$ cat config.mk
export PLATFORM = asap7
export DESIGN_NAME = stack_alu_seq
export DESIGN_NICKNAME = d
export VERILOG_FILES = /design/src/rtl/stack_alu_seq.sv
export SDC_FILE = /design/constraint.sdc
export NUM_CORES = 1
export LEC_CHECK = 0
export ABC_AREA = 1
export BUFFER_PORTS_ARGS = -buffer_cell BUFx2_ASAP7_75t_R
export CELL_PAD_IN_SITES_DETAIL_PLACEMENT = 0
export CELL_PAD_IN_SITES_GLOBAL_PLACEMENT = 1
export CORE_MARGIN = 0.5
export CORE_UTILIZATION = 24
export CORNER = TC
export DETAILED_ROUTE_END_ITERATION = 12
export PLACE_DENSITY = 0.55
export SLEW_MARGIN = 10
export SYNTH_ARGS = -nofsm -noshare
export SYNTH_HDL_FRONTEND = slang
export SYNTH_SLANG_ARGS = --single-unit
$ cat constraint.sdc
# times in ps, capacitances in fF
create_clock -name clk -period 972 [get_ports clk]
set_input_delay 0 -clock clk [delete_from_list [all_inputs] [get_ports clk]]
set_output_delay 0 -clock clk [all_outputs]
set_load 1 [all_outputs]
$ cat src/rtl/stack_alu_seq.sv
// -----------------------------------------------------------------------------
// stack_alu_seq
//   Multi-cycle ALU sitting between the stack core's operand fetch and its
//   writeback. Logic/add/sub ops finish in one cycle. Shifts move one bit per
//   cycle. MUL/MULH use shift-add and DIV/MOD use a restoring divider, each
//   needing WIDTH+1 cycles. Handshake is valid/ready on both sides. The
//   result and flags are registered.
//
//   Optional feature macro: ALU_DIVIDE_EN
//     defined   : DIV/MOD (01110/01111) are implemented.
//     undefined : DIV/MOD decode as illegal ops (q=0, err=1, one cycle) and
//                 no divider datapath is built.
//
// Ports
//   clk        rising-edge clock
//   reset_n    asynchronous active-low reset
//   in_valid   op/a/b presented       in_ready   high only in IDLE
//   op[4:0]    operation code         a, b       operands
//   abort      cancels a BUSY op; no result is produced
//   out_valid  result valid (DONE)    out_ready  consumer takes result
//   q          result                 carry      carry / no-borrow
//   zero       q == 0                 minus1     q == all ones
//   sign       q[WIDTH-1]             err        illegal op or divide by zero
// -----------------------------------------------------------------------------
module stack_alu_seq #(
  parameter int WIDTH   = 16,
  parameter int SHAMT_W = $clog2(WIDTH)
) (
  input  logic             clk,
  input  logic             reset_n,
  input  logic             in_valid,
  output logic             in_ready,
  input  logic [4:0]       op,
  input  logic [WIDTH-1:0] a,
  input  logic [WIDTH-1:0] b,
  input  logic             abort,
  output logic             out_valid,
  input  logic             out_ready,
  output logic [WIDTH-1:0] q,
  output logic             carry,
  output logic             zero,
  output logic             minus1,
  output logic             sign,
  output logic             err
);

  // The iteration counter must be able to hold WIDTH itself.
  localparam int CNT_W = SHAMT_W + 1;

  localparam logic [1:0] S_IDLE = 2'd0;
  localparam logic [1:0] S_BUSY = 2'd1;
  localparam logic [1:0] S_DONE = 2'd2;

  localparam logic [4:0] OP_ADD  = 5'b00000;
  localparam logic [4:0] OP_ADC  = 5'b00001;
  localparam logic [4:0] OP_SUB  = 5'b00010;
  localparam logic [4:0] OP_AND  = 5'b00011;
  localparam logic [4:0] OP_OR   = 5'b00100;
  localparam logic [4:0] OP_XOR  = 5'b00101;
  localparam logic [4:0] OP_NOT  = 5'b00110;
  localparam logic [4:0] OP_PASS = 5'b00111;
  localparam logic [4:0] OP_SHL  = 5'b01000;
  localparam logic [4:0] OP_SHR  = 5'b01001;
  localparam logic [4:0] OP_SAR  = 5'b01010;
  localparam logic [4:0] OP_MUL  = 5'b01100;
  localparam logic [4:0] OP_MULH = 5'b01101;
`ifdef ALU_DIVIDE_EN
  localparam logic [4:0] OP_DIV  = 5'b01110;
  localparam logic [4:0] OP_MOD  = 5'b01111;
`endif

  // ---------------------------------------------------------------------------
  // State
  //   acc/aux : shifts use acc; multiply keeps {hi,lo} = {acc,aux};
  //             divide keeps remainder in acc and the quotient/dividend in aux.
  //   m_r     : multiplicand (MUL/MULH) or divisor (DIV/MOD).
  // ---------------------------------------------------------------------------
  logic [1:0]       state, state_d;
  logic [4:0]       op_r, op_d;
  logic [WIDTH-1:0] acc, acc_d;
  logic [WIDTH-1:0] aux, aux_d;
  logic [WIDTH-1:0] m_r, m_d;
  logic [CNT_W-1:0] cnt, cnt_d;
  logic             carry_reg, carry_reg_d;

  logic             res_load;
  logic [WIDTH-1:0] res_q;
  logic             res_c;
  logic             res_err;

  logic [SHAMT_W-1:0] shamt;
  logic [WIDTH:0]     sum_add, sum_adc, sum_sub;
  logic [WIDTH:0]     mul_sum;
  logic [WIDTH-1:0]   mul_hi_n, mul_lo_n;
  logic               last;

  assign in_ready  = (state == S_IDLE);
  assign out_valid = (state == S_DONE);

  assign shamt   = b[SHAMT_W-1:0];
  assign sum_add = {1'b0, a} + {1'b0, b};
  assign sum_adc = {1'b0, a} + {1'b0, b} + {{WIDTH{1'b0}}, carry_reg};
  // Subtract as a + ~b + 1 so bit WIDTH is the no-borrow flag.
  assign sum_sub = {1'b0, a} + {1'b0, ~b} + {{WIDTH{1'b0}}, 1'b1};

  // One shift-add step: conditionally add the multiplicand into the high
  // word, then shift the whole {carry,hi,lo} right by one.
  assign mul_sum  = {1'b0, acc} + (aux[0] ? {1'b0, m_r} : {(WIDTH+1){1'b0}});
  assign mul_hi_n = mul_sum[WIDTH:1];
  assign mul_lo_n = {mul_sum[0], aux[WIDTH-1:1]};

`ifdef ALU_DIVIDE_EN
  // One restoring-divide step: shift the next dividend bit into the
  // remainder and subtract the divisor if it fits. A zero divisor always
  // "fits", which naturally yields q=all ones and remainder=a.
  logic [WIDTH:0]   rem_sh;
  logic             div_ge;
  logic [WIDTH-1:0] rem_n, quo_n;

  assign rem_sh = {acc, aux[WIDTH-1]};
  assign div_ge = (rem_sh >= {1'b0, m_r});
  assign rem_n  = div_ge ? (rem_sh[WIDTH-1:0] - m_r) : rem_sh[WIDTH-1:0];
  assign quo_n  = {aux[WIDTH-2:0], div_ge};
`endif

  assign last = (cnt == CNT_W'(1));

  function automatic logic [WIDTH-1:0] shift1(input logic [4:0] o,
                                              input logic [WIDTH-1:0] v);
    case (o)
      OP_SHL:  shift1 = v << 1;
      OP_SHR:  shift1 = v >> 1;
      default: shift1 = {v[WIDTH-1], v[WIDTH-1:1]};
    endcase
  endfunction

  always_comb begin
    // NOTE: every signal assigned here gets a default first, so no path
    // leaves it unassigned and no latch is inferred.
    state_d     = state;
    op_d        = op_r;
    acc_d       = acc;
    aux_d       = aux;
    m_d         = m_r;
    cnt_d       = cnt;
    carry_reg_d = carry_reg;
    res_load    = 1'b0;
    res_q       = '0;
    res_c       = 1'b0;
    res_err     = 1'b0;

    case (state)
      S_IDLE: begin
        if (in_valid) begin
          op_d = op;
          case (op)
            OP_ADD: begin
              res_q = sum_add[WIDTH-1:0]; res_c = sum_add[WIDTH];
              carry_reg_d = sum_add[WIDTH]; res_load = 1'b1;
            end
            OP_ADC: begin
              res_q = sum_adc[WIDTH-1:0]; res_c = sum_adc[WIDTH];
              carry_reg_d = sum_adc[WIDTH]; res_load = 1'b1;
            end
            OP_SUB: begin
              res_q = sum_sub[WIDTH-1:0]; res_c = sum_sub[WIDTH];
              carry_reg_d = sum_sub[WIDTH]; res_load = 1'b1;
            end
            OP_AND:  begin res_q = a & b; res_load = 1'b1; end
            OP_OR:   begin res_q = a | b; res_load = 1'b1; end
            OP_XOR:  begin res_q = a ^ b; res_load = 1'b1; end
            OP_NOT:  begin res_q = ~a;    res_load = 1'b1; end
            OP_PASS: begin res_q = b;     res_load = 1'b1; end
            OP_SHL, OP_SHR, OP_SAR: begin
              // The accept edge already performs the first bit, so n<=1
              // completes immediately and longer shifts need n-1 more cycles.
              if (shamt <= SHAMT_W'(1)) begin
                res_q    = (shamt == '0) ? a : shift1(op, a);
                res_load = 1'b1;
              end else begin
                acc_d   = shift1(op, a);
                cnt_d   = {1'b0, shamt} - CNT_W'(1);
                state_d = S_BUSY;
              end
            end
            OP_MUL, OP_MULH: begin
              acc_d   = '0;
              aux_d   = b;
              m_d     = a;
              cnt_d   = CNT_W'(WIDTH);
              state_d = S_BUSY;
            end
`ifdef ALU_DIVIDE_EN
            OP_DIV, OP_MOD: begin
              acc_d   = '0;
              aux_d   = a;
              m_d     = b;
              cnt_d   = CNT_W'(WIDTH);
              state_d = S_BUSY;
            end
`endif
            default: begin
              res_q    = '0;
              res_err  = 1'b1;
              res_load = 1'b1;
            end
          endcase
          if (res_load) state_d = S_DONE;
        end
      end

      S_BUSY: begin
        if (abort) begin
          state_d = S_IDLE;
        end else begin
          cnt_d = cnt - CNT_W'(1);
          case (op_r)
            OP_MUL, OP_MULH: begin
              acc_d = mul_hi_n;
              aux_d = mul_lo_n;
              res_q = (op_r == OP_MUL) ? mul_lo_n : mul_hi_n;
              res_c = (op_r == OP_MUL) ? (|mul_hi_n) : 1'b0;
            end
`ifdef ALU_DIVIDE_EN
            OP_DIV, OP_MOD: begin
              acc_d   = rem_n;
              aux_d   = quo_n;
              res_q   = (op_r == OP_DIV) ? quo_n : rem_n;
              res_err = (m_r == '0);
            end
`endif
            default: begin
              acc_d = shift1(op_r, acc);
              res_q = shift1(op_r, acc);
            end
          endcase
          if (last) begin
            res_load = 1'b1;
            state_d  = S_DONE;
          end
        end
      end

      S_DONE: begin
        if (out_ready) state_d = S_IDLE;
      end

      default: state_d = S_IDLE;
    endcase
  end

  // NOTE: sequential state uses non-blocking assignments so every register
  // samples pre-edge values regardless of statement order.
  always_ff @(posedge clk or negedge reset_n) begin
    if (!reset_n) begin
      state     <= S_IDLE;
      op_r      <= '0;
      acc       <= '0;
      aux       <= '0;
      m_r       <= '0;
      cnt       <= '0;
      carry_reg <= 1'b0;
      q         <= '0;
      carry     <= 1'b0;
      zero      <= 1'b0;
      minus1    <= 1'b0;
      sign      <= 1'b0;
      err       <= 1'b0;
    end else begin
      state     <= state_d;
      op_r      <= op_d;
      acc       <= acc_d;
      aux       <= aux_d;
      m_r       <= m_d;
      cnt       <= cnt_d;
      carry_reg <= carry_reg_d;
      if (res_load) begin
        q      <= res_q;
        carry  <= res_c;
        zero   <= (res_q == '0);
        minus1 <= (&res_q);
        sign   <= res_q[WIDTH-1];
        err    <= res_err;
      end
    end
  end

endmodule

==> results.yml, run 1 <==
worst_setup_path:
  cp_slowest_cell: "INVx1"
  critPathMostFrequentCell: "NAND2x1"
  cp_data_arrival_time_ps: 650
  max_stage_delay_ps: 142
  worstPathCellList: "NAND2x1 -> NOR2x1 -> NAND2x1 -> INVx1 -> AO21x1 -> AO21x1 -> NAND2x1 -> OAI21x1 -> NAND3x1 -> NOR2x1 -> NAND3x1 -> NOR2x1 -> NAND2x1 -> NOR3x1 -> NAND3x1 -> OAI21x1"
  worstPathMaxFanout: 24
  cp.required_ps: 1023
  crit_path_end_kind: "flop"
  crit_type: "reg2reg"
  start_kind: "flop"
cts:
  clock_path_buffers: 2
  cts_inserted_buffers: 9
  clock_latency_ps: 58
  cts_max_level: 3
  post_cts_resized: 0
  clk_pin_slew_ps: 19
  root_buffer: "BUFx8"
  tritoncts: "built"
  cts_setup_buffers: 0
  cts.sinks: 81
global_routing:
  grt_pass1_vias: 11800
  grt_max_degree: 43
  grt_pass1_wl_um: 7390
  grt_overflow: 0
  grt_util_all_layers_pct: 8.44
layout:
  finalNetCount: 1622
  fin_util_pct: 26.4
  regArea_um2: 30.7
  stdcell_count: 1823
  nFillCells: 3193
  finalInstanceArea_um2: 178
  synthToLayoutAreaGrowth_pct: 9.73
  layout-drive-gt1-share_pct: 21.7
  multi_input_area_um2: 116
  antennaDiodeCount: 0
drt:
  antenna_left: 0
  wire_per_inst_um: 2.81
  vias: 13100
  drc: 0
  vias_per_cell: 7.19
  drt-initial-drc-count: 216
  drt-total-wl_um: 5120
  firstDrtPassIters: 3
placement:
  dp_hpwl_um: 4180
  placed_cell_area_um2: 172
  finalWeightedCongestion: 0.574
  io_buffers: 64
  dp.cells: 1758
sta:
  period_needed_ps: 599
  setup_viol: 0
  slew_violations: 0
  slew_headroom_pct: 22.6
  worstMarginPinSlew_ps: 248
  finalHoldViolCount: 0
  rsz0062_at_grt: "false"
  max_freq_ghz: 1.67
  fin_crit_sh_pct: 61.6
  fin_skew_ps: 4.20
  tns_ps: 0
yosys:
  seq_area_frac_synth_pct: 19.0
  syn_area_per_cell_um2: 0.113
  synth_ff_type: "DFFASRHQNx1"
  yosysTopAreaCell: "DFFASRHQNx1"
  ys_async_sr_fraction_pct: 100
  ys_types: 45
  synth_top_area_share_pct: 19.0
  ys_ff_latch: 81
  synthTopCellsByArea: "DFFASRHQNx1 19%, NOR2x1 11%, AO21x1 9.1%"
  yosys_warnings: 1
  synth_cells: 1431
  netlist_area_um2: 162
flow_run:
  drv_cap: 0
floorplanning:
  die_h_um: 27.0
  start_util_pct: 24.1
  rows: 96
  ios: 65
  dieArea_um2: 727
  die_x_um: 27.0
  core_area_um2: 672
pwr:
  vdd_ir_drop_max_mv: 1.36
  p_per_area_nw_per_um2: 4370
  p_leak_nw: 126
run_status:
  outcome: "finished clean"
worst_hold_path:
  hold_path_class: "in2reg"
critical path, delay by kind of cell (launching register included):
family / cells / cell delay, ps
and+or+nand+nor: 11 / 273
buffers and inverters: 1 / 142
DFF: 1 / 67
AOI/OAI and AO/OA: 4 / 102
routing by layer:
| metal | share of wire [%] | wire length (um) | track usage [%] | up-vias |
|---|---|---|---|---|
| M1 | - | - | - | 4919 |
| M6 | 0 | 0 | 0 | 0 |
| M5 | 2.1 | 108 | 1.59 | 0 |
| M4 | 5.8 | 297 | 1.22 | 89 |
| M2 | 42 | 2170 | 20.8 | 7520 |
| M7 | 0 | 0 | 0 | - |
| M3 | 50 | 2550 | 17.3 | 575 |
what timing repair did:
item | 4_1_cts | 5_1_grt
hold buffers | 48 | 1
hold endpoints to repair | 70 | 12
endpoints found under the setup margin | 0 | 0
through the flow:
| step | worst slack (ps) | total power, mW | hold WS (ps) |
|---|---|---|---|
| 2_1_floorplan | 500 | 0.626 | -21.2 |
| 3_3_place_gp | 382 | 0.694 | 32.6 |
| 3_5_place_dp | 380 | 0.694 | 31.7 |
| 4_1_cts | 378 | 0.778 | 0.120 |
| 5_1_grt | 348 | 0.810 | 1.49 |
| 6_report | 373 | 0.776 | 3.85 |
worst paths after layout:
path                               from  slack (ps)  cells past startpoint      to
max in group asynchronous       reset_n         898                      4  aux[5]
worst min register to register   cnt[1]          58                      1  cnt[1]
worst min-delay path               a[8]           4                      3  m_r[8]
worst max-delay path            op_r[4]         373                     16    zero
min in group asynchronous       reset_n           8                      4  acc[4]
worst max register to register  op_r[4]         373                     16    zero
area by class of cell:
type	instances	area share [%]
Multi-Input combinational cell	1086	65.4
Sequential cell	81	17.3
Inverter	199	5.12
Timing Repair Buffer	119	4.94
Tap cell	241	3.96
Tie cell	81	2.00
Clock buffer	11	1.04
Clock inverter	5	0.263
where the power goes:
group          switching [mW]  total [mW]  internal (mW)
sequential             0.0560       0.197          0.141
combinational           0.300       0.499          0.198
clock                  0.0408      0.0804         0.0396
Yosys cell counts (2+ instances only):
cell and n:
OR3x1 19, OA211x2 4, NOR2x1 201, DFFASRHQNx1 81
AOI22x1 22, AND4x1 3, AND3x1 31, XOR2x1 2
NOR2x2 15, BUFx2 46, OA21x2 53, BUFx12f 2
INVx1 179, NAND3x1 40, AO221x1 6, BUFx6f 9
INVx3 4, OA22x2 5, NAND2x2 14, AND2x2 39
OAI22x1 6, INVx2 15, AOI221x1 2, BUFx4f 2
OR2x2 3, NAND2x1 148, NOR3x1 19, XOR2x2 46
AO32x1 6, OR4x1 3, AO22x1 3, AOI21x1 94
XNOR2x2 6, FAx1 3, AO21x1 168, AOI211x1 6
BUFx3 5, OAI21x1 114
cells in the final DEF, fill, tap and decap left out, types with 19 or more instances in the layout:
cell type / instances
AOI21x1: 94
NOR3x1: 19
OA21x2: 53
AO21x1: 168
AND2x2: 39
NAND3x1: 40
BUFx2: 114
INVx1: 179
OR3x1: 19
AND3x1: 31
XOR2x2: 46
NAND2x1: 148
OAI21x1: 114
NOR2x1: 201
TIEHIx1: 81
DFFASRHQNx1: 81
AOI22x1: 22
cell families (layout without fill, tap and decap cells):
group | after synthesis | after routing | share of synthesized area (%)
buffers and inverters | 263 | 334 | 9.24
adders and majority gates | 4 | 4 | 0.460
other | 1 | 81 | 0.0270
DFF | 81 | 81 | 19.0
xor gates and xnor gates | 55 | 55 | 5.48
and+or+nand+nor | 537 | 537 | 33.0
AOI/OAI and AO/OA | 490 | 490 | 32.9
(Power assumes the default switching activity.)
==> inputs of run 2 (changes only) <==
Settings changed: ABC_AREA 1 to 0, PLACE_DENSITY 0.55 to 0.56.
Clock period 972 ps to 505 ps, I/O delays scaled along.
==> run 2 against run 1 <==
The run now ends with negative hold slack unresolved. Sequential share of layout area decreased by 0.052 points. Register-to-register slack worse by 370 ps. Final area increased by 0.30%. Largest cell class unchanged.
==> results.yml, run 2 <==
layout:
  synthToLayoutAreaGrowth_pct: 12.9
  mostFrequentLayoutCells: "134 x AO21x1, 106 x INVx1, 104 x BUFx3, 102 x OA21x2, 87 x BUFx2"
  layout_commonest_cell: "AO21x1"
  stdcell_count: 1716
  nFillCells: 3105
  finalNetCount: 1520
  layout-drive-gt1-share_pct: 40.6
  antennaDiodeCount: 0
yosys:
  yosys_warnings: 1
  synth_cells: 1301
  seq_area_frac_synth_pct: 19.5
  yosys-top-cells-count: "134 x AO21x1, 106 x INVx1, 102 x OA21x2, 93 x BUFx2, 81 x DFFASRHQNx1"
  synth_most_common_cell: "AO21x1"
  netlist_area_um2: 158
  synth_top_area_share_pct: 19.5
  ys_ff_latch: 81
  ys_async_sr_fraction_pct: 100
  yosysTopAreaCell: "DFFASRHQNx1"
  synth_ff_type: "DFFASRHQNx1"
  synthTopCellsByArea: "DFFASRHQNx1 19%, AO21x1 7.4%, OA21x2 6.6%"
  syn_area_per_cell_um2: 0.121
  ys_types: 49
worst_setup_path:
  crit_type: "reg2reg"
  worstPathMaxFanout: 4
  cp.required_ps: 548
  cp_data_arrival_time_ps: 547
  start_kind: "flop"
  crit_path_end_kind: "flop"
global_routing:
  grt_pass1_vias: 11900
  grt_overflow: 0
  grt_pass1_wl_um: 7410
  grt_util_all_layers_pct: 8.57
  grt_max_degree: 82
cts:
  clk_pin_slew_ps: 19
  root_buffer: "BUFx8"
  clock_path_buffers: 2
  tritoncts: "built"
  clock_latency_ps: 62
  cts_inserted_buffers: 9
  cts_max_level: 3
  cts.sinks: 81
drt:
  drt-initial-drc-count: 467
  dr_wl_m4_um: 456
  vias: 14000
  m2Wirelength_um: 2150
  drc: 0
  wl_m3_um: 2440
  wire_per_inst_um: 2.97
  firstDrtPassIters: 4
  antenna_left: 0
  vias_per_cell: 8.15
  drt-total-wl_um: 5090
sta:
  worstMarginPinSlew_ps: 215
  fin_crit_sh_pct: 99.9
  holdWs_ps: -2.30
  slew_violations: 0
  fin_skew_ps: 5.45
  max_freq_ghz: 1.98
  tns_ps: 0
  slew_headroom_pct: 32.7
  setup_viol: 0
  finalHoldViolCount: 3
  rsz0062_at_grt: "true"
  period_needed_ps: 505
run_status:
  outcome: "complete, but fails checks"
  violations: "negative hold slack"
placement:
  dp_hpwl_um: 4050
  io_buffers: 64
  dp.cells: 1668
  finalWeightedCongestion: 0.590
pwr:
  vdd_ir_drop_max_mv: 4.10
  finalPower_mw: 1.75
  p_per_area_nw_per_um2: 9830
  p_leak_nw: 136
floorplanning:
  die_x_um: 26.6
  core_area_um2: 648
  start_util_pct: 24.3
  ios: 65
  rows: 94
  dieArea_um2: 709
  die_h_um: 26.6
flow_run:
  drv_cap: 0
worst_hold_path:
  hold_path_class: "in2async"
run 2: cell types whose count changed after synthesis, moves of 34 or more:
cell | previous run | this run
OA211x2 | 4 | 49
INVx1 | 179 | 106
NAND3x1 | 40 | 0
AO221x1 | 6 | 49
XNOR2x2 | 6 | 57
BUFx2 | 46 | 93
AO21x1 | 168 | 134
AOI21x1 | 94 | 40
NOR2x1 | 201 | 58
OR3x1 | 19 | 60
OAI21x1 | 114 | 37
OA21x2 | 53 | 102
NAND2x1 | 148 | 68
run 2: metrics by stage:
| stage | area, um2 | worst slack (ps) | util, % |
|---|---|---|---|
| 3_3_place_gp | 173 | -5.13 | 26.7 |
| 4_1_cts | 177 | -3.76 | 27.3 |
| 5_1_grt | 178 | -12.0 | 27.5 |
| 3_5_place_dp | 173 | -7.77 | 26.7 |
| 2_1_floorplan | 162 | -35.9 | - |
| 6_report | 178 | 0.295 | 27.5 |
run 2: report_power, final:
group	total [mW]	switching [mW]	internal, mW
clock network	0.159	0.0887	0.0701
logic	1.19	0.570	0.617
registers	0.405	0.102	0.303
total	1.75	0.761	0.990
run 2: layout make-up:
class / instances / area (um2) / share of cell area, %
multi-input cells: 995 / 113 / 63.6
flip-flops and latches: 81 / 30.7 / 17.2
repair buffers: 198 / 16.6 / 9.31
well taps: 236 / 6.88 / 3.86
inverters: 109 / 4.81 / 2.70
tie cells: 81 / 3.54 / 1.99
clock buffers: 9 / 1.57 / 0.884
clock inverters: 7 / 0.773 / 0.434
run 2: timing repair:
item,CTS,global route
pin swaps,15,16
setup buffers,3,6
endpoints found under the hold margin,97,0
hold buffers,23,0
gates resized for setup,0,2
setup endpoints to repair,2,5
run 2: layer usage:
layer | share of wire (%) | global-route usage [%]
M7 | 0 | 0
M6 | 0 | 0
M5 | 0.83 | 0.859
M4 | 9.0 | 2.10
M3 | 48 | 16.8
M2 | 42 | 21.9
run 2: kinds of logic (layout without fill, tap and decap cells):
logic type	count (synthesis)	in the layout	synth area share [%]
AND/OR/NAND/NOR	376	376	22.4
other	1	81	0.0277
XOR/XNOR	91	91	9.34
buffers and inverters	224	323	8.88
AO/OA/AOI/OAI	504	504	37.8
flip-flops	81	81	19.5
adder cells (fa/ha/maj)	24	24	2.14
run 2: final timing paths:
kind,start,endpoint,slack (ps),depth (start not counted)
setup reg to reg,m_r[0],minus1,0.3,14
hold reg to reg,cnt[4],cnt[4],63,1
setup / recovery,m_r[0],minus1,0.3,14
hold / removal,reset_n,m_r[12],-2,4
min in group clk,out_ready,state[1],2,5
max in group asynchronous,reset_n,err,449,4
run 2: worst max-delay path: stages, from the launching register on:
cell         delay (ps)
DFFASRHQNx1          61
OR2x2                33
NOR2x2               15
FAx1                 29
AO21x1               30
AO221x1              34
OAI21x1              14
XNOR2x2              40
OA211x2              32
OA21x2               29
OR4x1                39
OR5x1                51
NOR3x1               18
AND5x2               34
AO32x2               27
==> inputs of run 3 (changes only) <==
Settings changed: PLACE_DENSITY 0.56 to 0.54.
Clock period 505 ps to 572 ps, I/O delays scaled along.
==> run 3 against run 2 <==
The run now ends clean. Cell count fell by 4.3%. Final area fell by 3.7%. Sequential share of layout area rose by 0.67 points. Total power fell by 18%. Clock skew fell by 1.7 ps. Setup slack improved by 25 ps. First-iteration DRC count fell by 31%. Register-to-register slack improved by 25 ps. Sequential power fell by 7.9%. Core utilization fell by 1.0 points. Maximum frequency fell by 7.7%. Wire length fell by 2.9%. Critical path type unchanged. Critical endpoint is now zero. Highest routed layer unchanged.
==> results.yml, run 3 (synthesized netlist as in run 2, its figures left out) <==
run_status:
  outcome: "finished clean"
placement:
  finalWeightedCongestion: 0.578
  dp_hpwl_um: 3950
  pre_cts_ws_ps: 26.2
  io_buffers: 64
cts:
  clock_latency_ps: 59
  cts_max_level: 3
  postCtsHoldBufs: 27
  clk_pin_slew_ps: 19
  post_cts_resized: 0
  tritoncts: "built"
  cts_inserted_buffers: 9
  root_buffer: "BUFx8"
  cts.sinks: 81
  cts_setup_buffers: 0
  clock_path_buffers: 2
sta:
  slew_violations: 0
  finalHoldViolCount: 0
  period_needed_ps: 547
  holdWs_ps: 6.63
  rsz0062_at_grt: "false"
  tns_ps: 0
  fin_skew_ps: 3.79
  setup_slack_ps: 24.9
  max_freq_ghz: 1.83
  fin_crit_sh_pct: 95.6
  worstMarginPinSlew_ps: 231
  setup_viol: 0
  slew_headroom_pct: 27.9
floorplanning:
  die_x_um: 26.6
  start_util_pct: 24.3
  die_h_um: 26.6
  core_area_um2: 648
  dieArea_um2: 709
  rows: 94
  ios: 65
layout:
  mostFrequentLayoutCells: "134 x AO21x1, 106 x INVx1, 102 x OA21x2, 91 x BUFx2"
  layout_commonest_cell: "AO21x1"
  layout-drive-gt1-share_pct: 37.4
  antennaDiodeCount: 0
  synthToLayoutAreaGrowth_pct: 8.75
  nFillCells: 3093
  finalNetCount: 1447
worst_setup_path:
  crit_type: "reg2reg"
  max_stage_delay_ps: 85
  cp.required_ps: 614
  start_kind: "flop"
  cp_slowest_cell: "DFFASRHQNx1"
  worstPathCellList: "BUFx6f -> OR2x2 -> XNOR2x2 -> AO32x1 -> AO21x1 -> NAND2x1 -> XNOR2x2 -> AO221x1 -> AOI211x1 -> AND5x1 -> AND4x1 -> AND5x1 -> AO31x2"
  crit_path_end_kind: "flop"
  worstPathMaxFanout: 35
  cp_data_arrival_time_ps: 589
drt:
  drt-initial-drc-count: 321
  antenna_left: 0
  wire_per_inst_um: 3.01
  firstDrtPassIters: 4
  drt-total-wl_um: 4940
  vias: 13400
  vias_per_cell: 8.14
  drc: 0
pwr:
  swShare_pct: 44.6
  p_leak_nw: 126
  p_int_mw: 0.794
  power_frac_comb_pct: 64.4
  p_switching_mw: 0.639
  vdd_ir_drop_max_mv: 3.20
  seq_power_share_pct: 26.0
  p_clk_share_pct: 9.6
  p_per_area_nw_per_um2: 8360
global_routing:
  grt_max_degree: 45
  grt_util_all_layers_pct: 8.29
  grt_pass1_vias: 11600
  grt_pass1_wl_um: 7150
  grt_overflow: 0
worst_hold_path:
  hold_path_class: "in2reg"
flow_run:
  drv_cap: 0
==> run 3: final timing paths <==
path | start | to | slack, ps | cells after the start
max | aux[0] | zero | 25 | 13
min | out_ready | state[1] | 7 | 5
min in group asynchronous | reset_n | aux[7] | 12 | 5
max reg2reg | aux[0] | zero | 25 | 13
min reg2reg | carry | carry | 61 | 1
max in group asynchronous | reset_n | m_r[4] | 483 | 5
==> run 3: layout make-up <==
type                       instances  area [um2]  share of cell area (%)
inverter                         109        4.81                    2.81
tap                              236        6.88                    4.01
tie                               81        3.54                    2.07
sequential                        81        30.7                    17.9
timing repair buffer             125        9.78                    5.71
multi-input combinational        995         113                    65.9
clock inverter                     7        1.18                   0.689
clock buffer                       9        1.57                   0.918
==> run 3: critical path: cells and delay by family, from the launching register on <==
kind                   cells  cell delay (ps)
flip-flops                 1               85
AND/OR/NAND/NOR            5              179
XOR/XNOR                   2               78
AO/OA/AOI/OAI              5              140
buffers and inverters      1               44
==> run 3: power by group through the flow <==
stage | clock (mW) | sequential [mW] | combinational, mW
3_5_place_dp | 0 | 0.377 | 0.916
6_report | 0.138 | 0.373 | 0.923
2_1_floorplan | 0 | 0.329 | 0.846
5_1_grt | 0.148 | 0.380 | 0.963
4_1_cts | 0.141 | 0.373 | 0.922
3_3_place_gp | 0 | 0.378 | 0.916
==> run 3: stage by stage <==
step	cells	total power, mW	util [%]	cell area, um2
2_1_floorplan	1381	1.18	-	161
3_3_place_gp	1600	1.29	25.7	167
3_5_place_dp	1600	1.29	25.7	167
4_1_cts	1643	1.44	26.5	171
5_1_grt	1643	1.49	26.5	171
6_report	1643	1.43	26.5	171
==> run 3: layer usage <==
layer  wire, um  global-route usage, %
M3         2400                   16.6
M5           41                  0.893
M7            0                      0
M4          386                   2.21
M2         2110                   20.5
M6            0                      0
